## config.mk

```make
export PLATFORM = ihp-sg13g2
export DESIGN_NAME = seat_manager_flat
export DESIGN_NICKNAME = d
export VERILOG_FILES = /design/src/rtl/seat_manager_if.sv /design/src/rtl/seat_manager.sv /design/src/flat_wrapper.sv
export SDC_FILE = /design/constraint.sdc
export NUM_CORES = 2
export LEC_CHECK = 0
export BUFFER_PORTS_ARGS = -buffer_cell sg13g2_buf_4
export CORE_UTILIZATION = 58
export DETAILED_ROUTE_END_ITERATION = 16
export HOLD_SLACK_MARGIN = 0.15
export PLACE_DENSITY = 0.79
export SETUP_SLACK_MARGIN = 0.02
export SKIP_CTS_REPAIR_TIMING = 1
export SYNTH_ARGS = -nofsm -noshare
export SYNTH_HDL_FRONTEND = slang
export SYNTH_SLANG_ARGS = --single-unit
```

## constraint.sdc

```tcl
create_clock -name clk -period 3.3 [get_ports clk]
set_input_delay 0.165 -clock clk [delete_from_list [all_inputs] [get_ports clk]]
set_output_delay 0.165 -clock clk [all_outputs]
set_load 0.02 [all_outputs]
```

## src/rtl/seat_manager_if.sv

```systemverilog
// Request/response bus of the seat manager.
// Handshake: a beat transfers on a rising edge where valid & ready are both high; the sender keeps its payload stable while valid is high and ready is low.
interface seat_manager_if #(
    parameter int NUM_SEATS = 32,
    parameter int ID_WIDTH  = 25
);
    localparam int SEAT_W = $clog2(NUM_SEATS);

    logic                req_valid;
    logic                req_ready;
    logic [2:0]          req_op;
    logic [ID_WIDTH-1:0] req_student;
    logic [SEAT_W-1:0]   req_seat;

    logic                resp_valid;
    logic                resp_ready;
    logic [2:0]          resp_status;
    logic [1:0]          resp_state;
    logic [ID_WIDTH-1:0] resp_owner;

    modport slave (
        input  req_valid, req_op, req_student, req_seat, resp_ready,
        output req_ready, resp_valid, resp_status, resp_state, resp_owner
    );

    modport master (
        output req_valid, req_op, req_student, req_seat, resp_ready,
        input  req_ready, resp_valid, resp_status, resp_state, resp_owner
    );
endinterface

```

## src/rtl/seat_manager.sv

```systemverilog
// Seat table with per-seat state/owner/timer, one command in and one response out per cycle.
// Define SEAT_FORCE_EN to enable op 6 FORCE_RELEASE; otherwise op 6 answers ERR_OP.
module seat_manager #(
    parameter int NUM_SEATS       = 32,
    parameter int ID_WIDTH        = 25,
    parameter int RESERVE_TIMEOUT = 10,
    parameter int AWAY_TIMEOUT    = 20
) (
    input  logic                             clk,
    input  logic                             reset,
    input  logic                             tick,
    seat_manager_if.slave                    bus,
    output logic                             expire_valid,
    output logic [$clog2(NUM_SEATS+1)-1:0]   occupied_count
);
    localparam int SEAT_W  = $clog2(NUM_SEATS);
    localparam int CNT_W   = $clog2(NUM_SEATS + 1);
    localparam int TMR_MAX = (RESERVE_TIMEOUT > AWAY_TIMEOUT) ? RESERVE_TIMEOUT : AWAY_TIMEOUT;
    localparam int TMR_W   = $clog2(TMR_MAX + 1);

    localparam logic [SEAT_W:0]  SEAT_LIM = (SEAT_W + 1)'(NUM_SEATS);
    localparam logic [TMR_W-1:0] RES_T    = TMR_W'(RESERVE_TIMEOUT);
    localparam logic [TMR_W-1:0] AWAY_T   = TMR_W'(AWAY_TIMEOUT);

    localparam logic [2:0] OP_RESERVE = 3'd0, OP_CHECKIN = 3'd1, OP_AWAY  = 3'd2,
                           OP_RETURN  = 3'd3, OP_RELEASE = 3'd4, OP_QUERY = 3'd5,
                           OP_FORCE   = 3'd6, OP_RSVD    = 3'd7;

    typedef enum logic [1:0] {EMPTY = 2'b00, RESERVED = 2'b01, AWAY = 2'b10, OCCUPIED = 2'b11} seat_state_t;
    typedef enum logic [2:0] {ST_OK = 3'd0, ST_ERR_SEAT = 3'd1, ST_ERR_STATE = 3'd2,
                              ST_ERR_OWNER = 3'd3, ST_ERR_BUSY = 3'd4, ST_ERR_OP = 3'd5} status_t;

    seat_state_t         state_q [NUM_SEATS];
    seat_state_t         state_d [NUM_SEATS];
    logic [ID_WIDTH-1:0] owner_q [NUM_SEATS];
    logic [ID_WIDTH-1:0] owner_d [NUM_SEATS];
    logic [TMR_W-1:0]    timer_q [NUM_SEATS];
    logic [TMR_W-1:0]    timer_d [NUM_SEATS];

    logic [NUM_SEATS-1:0] expiring;
    logic                 expire_any;
    logic                 owns_any;
    logic                 accept;
    logic                 seat_ok;
    logic                 op_legal;
    logic [SEAT_W-1:0]    sel;
    seat_state_t          cur_state;
    logic [ID_WIDTH-1:0]  cur_owner;
    logic                 owner_match;
    logic                 wr;
    seat_state_t          new_state;
    logic [ID_WIDTH-1:0]  new_owner;
    logic [TMR_W-1:0]     new_timer;
    status_t              status;
    seat_state_t          resp_state_c;
    logic [ID_WIDTH-1:0]  resp_owner_c;

    assign bus.req_ready = !reset && (!bus.resp_valid || bus.resp_ready);
    assign accept        = bus.req_valid && bus.req_ready;
    assign seat_ok       = {1'b0, bus.req_seat} < SEAT_LIM;
    assign sel           = seat_ok ? bus.req_seat : '0;
    assign cur_state     = state_q[sel];
    assign cur_owner     = owner_q[sel];
    assign owner_match   = cur_owner == bus.req_student;

`ifdef SEAT_FORCE_EN
    assign op_legal = bus.req_op != OP_RSVD;
`else
    assign op_legal = bus.req_op < OP_FORCE;
`endif

    always_comb begin
        owns_any = 1'b0;
        for (int i = 0; i < NUM_SEATS; i++)
            if (state_q[i] != EMPTY && owner_q[i] == bus.req_student) owns_any = 1'b1;
    end

    // Command decode: error priority is op, seat range, same-cycle expiry, then per-op rules.
    always_comb begin
        status    = ST_OK;
        wr        = 1'b0;
        new_state = cur_state;
        new_owner = cur_owner;
        new_timer = '0;
        if (!op_legal)            status = ST_ERR_OP;
        else if (!seat_ok)        status = ST_ERR_SEAT;
        else if (expiring[sel])   status = ST_ERR_BUSY;
        else begin
            unique case (bus.req_op)
                OP_RESERVE: begin
                    if (cur_state != EMPTY) status = ST_ERR_STATE;
                    else if (owns_any)      status = ST_ERR_OWNER;
                    else begin
                        wr = 1'b1; new_state = RESERVED; new_owner = bus.req_student; new_timer = RES_T;
                    end
                end
                OP_CHECKIN: begin
                    if (cur_state != RESERVED) status = ST_ERR_STATE;
                    else if (!owner_match)     status = ST_ERR_OWNER;
                    else begin wr = 1'b1; new_state = OCCUPIED; end
                end
                OP_AWAY: begin
                    if (cur_state != OCCUPIED) status = ST_ERR_STATE;
                    else if (!owner_match)     status = ST_ERR_OWNER;
                    else begin wr = 1'b1; new_state = AWAY; new_timer = AWAY_T; end
                end
                OP_RETURN: begin
                    if (cur_state != AWAY)  status = ST_ERR_STATE;
                    else if (!owner_match)  status = ST_ERR_OWNER;
                    else begin wr = 1'b1; new_state = OCCUPIED; end
                end
                OP_RELEASE: begin
                    if (cur_state == EMPTY) status = ST_ERR_STATE;
                    else if (!owner_match)  status = ST_ERR_OWNER;
                    else begin wr = 1'b1; new_state = EMPTY; new_owner = '0; end
                end
                OP_QUERY: status = ST_OK;
`ifdef SEAT_FORCE_EN
                OP_FORCE: begin wr = 1'b1; new_state = EMPTY; new_owner = '0; end
`endif
                default: status = ST_ERR_OP;
            endcase
        end
    end

    // Tick countdown first; an accepted successful command then overrides its own seat.
    always_comb begin
        state_d    = state_q;
        owner_d    = owner_q;
        timer_d    = timer_q;
        expiring   = '0;
        expire_any = 1'b0;
        for (int i = 0; i < NUM_SEATS; i++) begin
            if (tick && (state_q[i] == RESERVED || state_q[i] == AWAY) && timer_q[i] != '0) begin
                timer_d[i] = timer_q[i] - TMR_W'(1);
                if (timer_q[i] == TMR_W'(1)) begin
                    state_d[i]  = EMPTY;
                    owner_d[i]  = '0;
                    expiring[i] = 1'b1;
                    expire_any  = 1'b1;
                end
            end
        end
        if (accept && wr) begin
            state_d[sel] = new_state;
            owner_d[sel] = new_owner;
            timer_d[sel] = new_timer;
        end
    end

    always_comb begin
        resp_state_c = EMPTY;
        resp_owner_c = '0;
        if (seat_ok && !expiring[sel]) begin
            resp_state_c = wr ? new_state : cur_state;
            resp_owner_c = wr ? new_owner : cur_owner;
        end
    end

    always_comb begin
        occupied_count = '0;
        for (int i = 0; i < NUM_SEATS; i++)
            if (state_q[i] != EMPTY) occupied_count = occupied_count + CNT_W'(1);
    end

    always_ff @(posedge clk) begin
        if (reset) begin
            for (int i = 0; i < NUM_SEATS; i++) begin
                state_q[i] <= EMPTY;
                owner_q[i] <= '0;
                timer_q[i] <= '0;
            end
            bus.resp_valid  <= 1'b0;
            bus.resp_status <= '0;
            bus.resp_state  <= '0;
            bus.resp_owner  <= '0;
            expire_valid    <= 1'b0;
        end else begin
            state_q      <= state_d;
            owner_q      <= owner_d;
            timer_q      <= timer_d;
            expire_valid <= expire_any;
            if (accept) begin
                bus.resp_valid  <= 1'b1;
                bus.resp_status <= status;
                bus.resp_state  <= resp_state_c;
                bus.resp_owner  <= resp_owner_c;
            end else if (bus.resp_ready) begin
                bus.resp_valid <= 1'b0;
            end
        end
    end
endmodule

```

## src/flat_wrapper.sv

```systemverilog
// flat-port wrapper written by rule: the top's interface ports become plain ports
module seat_manager_flat 
#(
    parameter int NUM_SEATS       = 32,
    parameter int ID_WIDTH        = 25,
    parameter int RESERVE_TIMEOUT = 10,
    parameter int AWAY_TIMEOUT    = 20
)
  (clk, reset, tick, expire_valid, occupied_count, bus_req_valid, bus_req_op, bus_req_student, bus_req_seat, bus_resp_ready, bus_req_ready, bus_resp_valid, bus_resp_status, bus_resp_state, bus_resp_owner);
  seat_manager_if #(.NUM_SEATS(NUM_SEATS), .ID_WIDTH(ID_WIDTH)) bus_i ();
  input  logic clk;
  input  logic reset;
  input  logic tick;
  output logic expire_valid;
  output logic [$clog2(NUM_SEATS+1)-1:0] occupied_count;
  input wire logic [$bits(bus_i.req_valid)-1:0] bus_req_valid;
  input wire logic [$bits(bus_i.req_op)-1:0] bus_req_op;
  input wire logic [$bits(bus_i.req_student)-1:0] bus_req_student;
  input wire logic [$bits(bus_i.req_seat)-1:0] bus_req_seat;
  input wire logic [$bits(bus_i.resp_ready)-1:0] bus_resp_ready;
  output wire logic [$bits(bus_i.req_ready)-1:0] bus_req_ready;
  output wire logic [$bits(bus_i.resp_valid)-1:0] bus_resp_valid;
  output wire logic [$bits(bus_i.resp_status)-1:0] bus_resp_status;
  output wire logic [$bits(bus_i.resp_state)-1:0] bus_resp_state;
  output wire logic [$bits(bus_i.resp_owner)-1:0] bus_resp_owner;
  assign bus_i.req_valid = bus_req_valid;
  assign bus_i.req_op = bus_req_op;
  assign bus_i.req_student = bus_req_student;
  assign bus_i.req_seat = bus_req_seat;
  assign bus_i.resp_ready = bus_resp_ready;
  assign bus_req_ready = bus_i.req_ready;
  assign bus_resp_valid = bus_i.resp_valid;
  assign bus_resp_status = bus_i.resp_status;
  assign bus_resp_state = bus_i.resp_state;
  assign bus_resp_owner = bus_i.resp_owner;
  seat_manager #(.NUM_SEATS(NUM_SEATS), .ID_WIDTH(ID_WIDTH), .RESERVE_TIMEOUT(RESERVE_TIMEOUT), .AWAY_TIMEOUT(AWAY_TIMEOUT)) u_core (.clk(clk), .reset(reset), .tick(tick), .bus(bus_i), .expire_valid(expire_valid), .occupied_count(occupied_count));
endmodule
```

==> run_results.csv <==
group,metric,value,unit
run_status,status,"finished, violations left",
run_status,violations,"fanout limit, setup timing",
timing,rsz0062_at_grt,"true",
timing,drv_slew,0,
pwr,p_comb_share,6.8,%
floorplanning,start_util,58.40,%
pwr,seq_power_share,54.0,%
route,firstDrtPassIters,5,
job,cap_viol_max_count,0,
route,vias_per_cell,7.654,
route,drt-total-wl,465.1,mm
place,dp.cells,9913,
route,drt_iter0_drc,11690,
place,dp_hpwl,335.9,mm
logic_synthesis,synth_area_leaders,"dfrbpq_1 41%, a21oi_1 8.2%, nand3_1 6.8%",
logic_synthesis,ys_seq_area_share,41.47,%
timing,setup_violations,1039,
cts,clk_pin_slew,30,ps
floorplanning,rows,122,
grt,grt-ovfl-total,0,
cts,cts_buffer_depth,4,
route,ant_nets,0,
timing,hold_viol_final,0,
cts,clockRootBuffer,"buf_16",
floorplanning,io_pins,77,
timing,max-slew-margin-rel,73.03,%
pwr,clkPwrFrac,39.2,%
timing,fmax,0.2410,GHz
grt,grt_max_degree,17,
worst_hold_path,hold_path_class,"in2reg",
floorplanning,fp.dieArea,248800,sq um
logic_synthesis,synth_top_area_cell,"dfrbpq_1",
finish,nets,10220,
floorplanning,die_h,498.8,microns
setup_path,worstPathMaxFanout,7,
grt,grt_pass1_wl,583.7,mm
logic_synthesis,yosysUniqueCellTypes,33,
route,wire_per_inst,45.64,microns
pwr,power.density,196.3,nW/um^2
timing,worst_pin_slew,676.2,ps
floorplanning,core-area,213600,sq um
setup_path,cp.required,3130,ps
grt,grtUsageTotal,21.04,%
pwr,leakage,4713,nW
pwr,p_switching,5.683,mW
cts,cts_sinks,1056,
cts,h-tree-depth,5,
timing,drv_fanout,1,
timing,setup_tns,-217680,ps
finish,layout-drive-gt1-share,15.05,%
grt,grt_pass1_vias,66750,
logic_synthesis,synth_cells,7810,
grt,antenna_found_initial,0,
setup_path,criticalPathCategory,"reg2out",
place,pre_cts_ws,-1117,ps
timing,finClkSkew,21.93,ps
floorplanning,die_w,498.8,microns
floorplanning,nWellTaps,0,
logic_synthesis,avgSynthCellArea,15.97,sq um
pwr,p_int,26.46,mW
pwr,power.total,32.14,mW
setup_path,end_kind,"output pin",
setup_path,worstSetupStartpointType,"flip-flop",
finish,stdcell_count,10190,
finish,areaGrowthSynthToFinish,31.26,%
cts,cts_buffers,181,
timing,min_period,4150,ps
setup_path,arrival,3990,ps
timing,finalCritPeriodShare,125.8,%
timing,setup_slack,-850.1,ps
logic_synthesis,yosysWarnings,1,
cts,cts_tree,"built",
logic_synthesis,synthFlopType,"dfrbpq_1",
logic_synthesis,post-synth-top-area-fraction,41.47,%
pwr,vdd_drop_max,5.333,mV
cts,clk-insertion-delay-late,440,ps
logic_synthesis,netlist_area,124800,sq um
place,io_buffers,76,
place,place_congestion,0.6787,
finish,fin_util,76.66,%
route,route.detailed.drc,0,
route,dr_total_vias,77990,
logic_synthesis,synth-seq-cells,1056,
pwr,switching_share,17.68,%
flip-flops by register name, indices dropped and copies added, names as in the netlist:
signal                  cells
u_core.bus.resp_valid       1
u_core.bus.resp_status      3
u_core.owner_q            800
u_core.state_q             64
u_core.bus.resp_state       2
u_core.expire_valid         1
u_core.timer_q            160
u_core.bus.resp_owner      25
worst max-delay path, stage by stage (launching register included):
cell and delay (ps):
dfrbpq_1 190, nor2_2 110, xnor2_1 200, xnor2_1 170, buf_8 120, buf_1 130
buf_1 110, o21ai_1 150, nand4_1 130, buf_4 120, buf_1 100, a21o_1 130
a21o_1 170, and4_1 120, or4_1 230, and4_1 120, nor3_1 90, buf_2 110
or3_1 140, and2_2 150, buf_8 80, a22oi_1 80, a221oi_1 180, nand3b_1 170
buf_1 110, nor2b_2 60, buf_8 80
cell usage after synthesis, drive strengths merged (24+ instances only):
master,number
inv,45
buf,1102
dfrbpq,1056
a21o,42
a21oi,1123
mux2,24
a22oi,127
or2,465
xor2,379
nor3,166
xnor2,563
nor2,200
nor2b,52
nand3,938
nand4,218
mux4,221
and2,58
nor4,140
nand2b,497
a221oi,31
nand2,195
o21ai,105
layer usage:
layer | track usage, % | routed length (microns) | vias to the layer above
Metal5 | 1.123 | 14660 | -
Metal4 | 6.534 | 93340 | 1084
Metal3 | 32.21 | 181800 | 9397
Metal2 | 46.00 | 175300 | 35690
Metal1 | - | - | 31810
metrics by stage:
stage	instance area (sq um)	hold WS (ps)
finish	163800	228.2
global route	163700	156.3
CTS	157600	-191.9
detailed placement	149200	282.8
global placement	149200	276.7
floorplan	132400	259.5
power by group through the flow:
stage | Combinational [mW] | Clock (mW) | Sequential (mW)
after global placement | 1.94 | 0 | 17.5
after detailed placement | 1.96 | 0 | 17.5
after global routing | 2.22 | 12.9 | 17.4
final | 2.19 | 12.6 | 17.4
after CTS | 1.98 | 12.3 | 17.4
after floorplan | 1.12 | 0 | 17.5
worst paths after layout:
| kind | start | to | slack (ps) | cells after the start |
|---|---|---|---|---|
| hold reg to reg | u_core.bus.resp_owner[2]$_SDFFE_PP0P_ | u_core.bus.resp_owner[2]$_SDFFE_PP0P_ | 290 | 2 |
| hold / removal | tick | u_core.timer_q[95]$_SDFF_PP0_ | 230 | 5 |
| setup reg to reg | u_core.owner_q[264]$_SDFF_PP0_ | u_core.owner_q[392]$_SDFF_PP0_ | -330 | 24 |
| setup / recovery | u_core.state_q[59]$_SDFF_PP0_ | occupied_count[5] | -850 | 26 |
kinds of logic (layout without fill, tap and decap cells):
logic type / count (synthesis) / count (layout) / share of synthesized area [%]
muxes: 245 / 245 / 7.099
DFF: 1056 / 1056 / 41.47
AOI/OAI and AO/OA: 1428 / 1428 / 10.82
xor gates and xnor gates: 942 / 942 / 10.96
other: 1 / 1058 / 0.005818
and+or+nand+nor: 2991 / 2991 / 21.92
buffers and inverters: 1147 / 2469 / 7.726
cell type report:
class                      instances  area (sq um)
clock buffer                     185          8392
sequential                      1056         51740
multi-input combinational       5606         64670
timing repair buffer            2239         30980
antenna                            2         10.89
fill                            7429         49850
tie                             1056          7664
inverter                          45         297.6
cells in the final DEF, fill, tap and decap left out, types with 281 or more instances in the layout:
cell / synthesis / final
nand2b_1: 497 / 494
nand3_1: 938 / 938
buf_8: 14 / 391
buf_1: 745 / 1150
xor2_1: 379 / 379
buf_16: 0 / 336
dfrbpq_1: 1056 / 1052
or2_1: 465 / 465
buf_4: 100 / 281
xnor2_1: 563 / 563
tiehi: 1 / 1056
a21oi_1: 1123 / 945
Note: power is estimated with default switching activity, not from simulation.
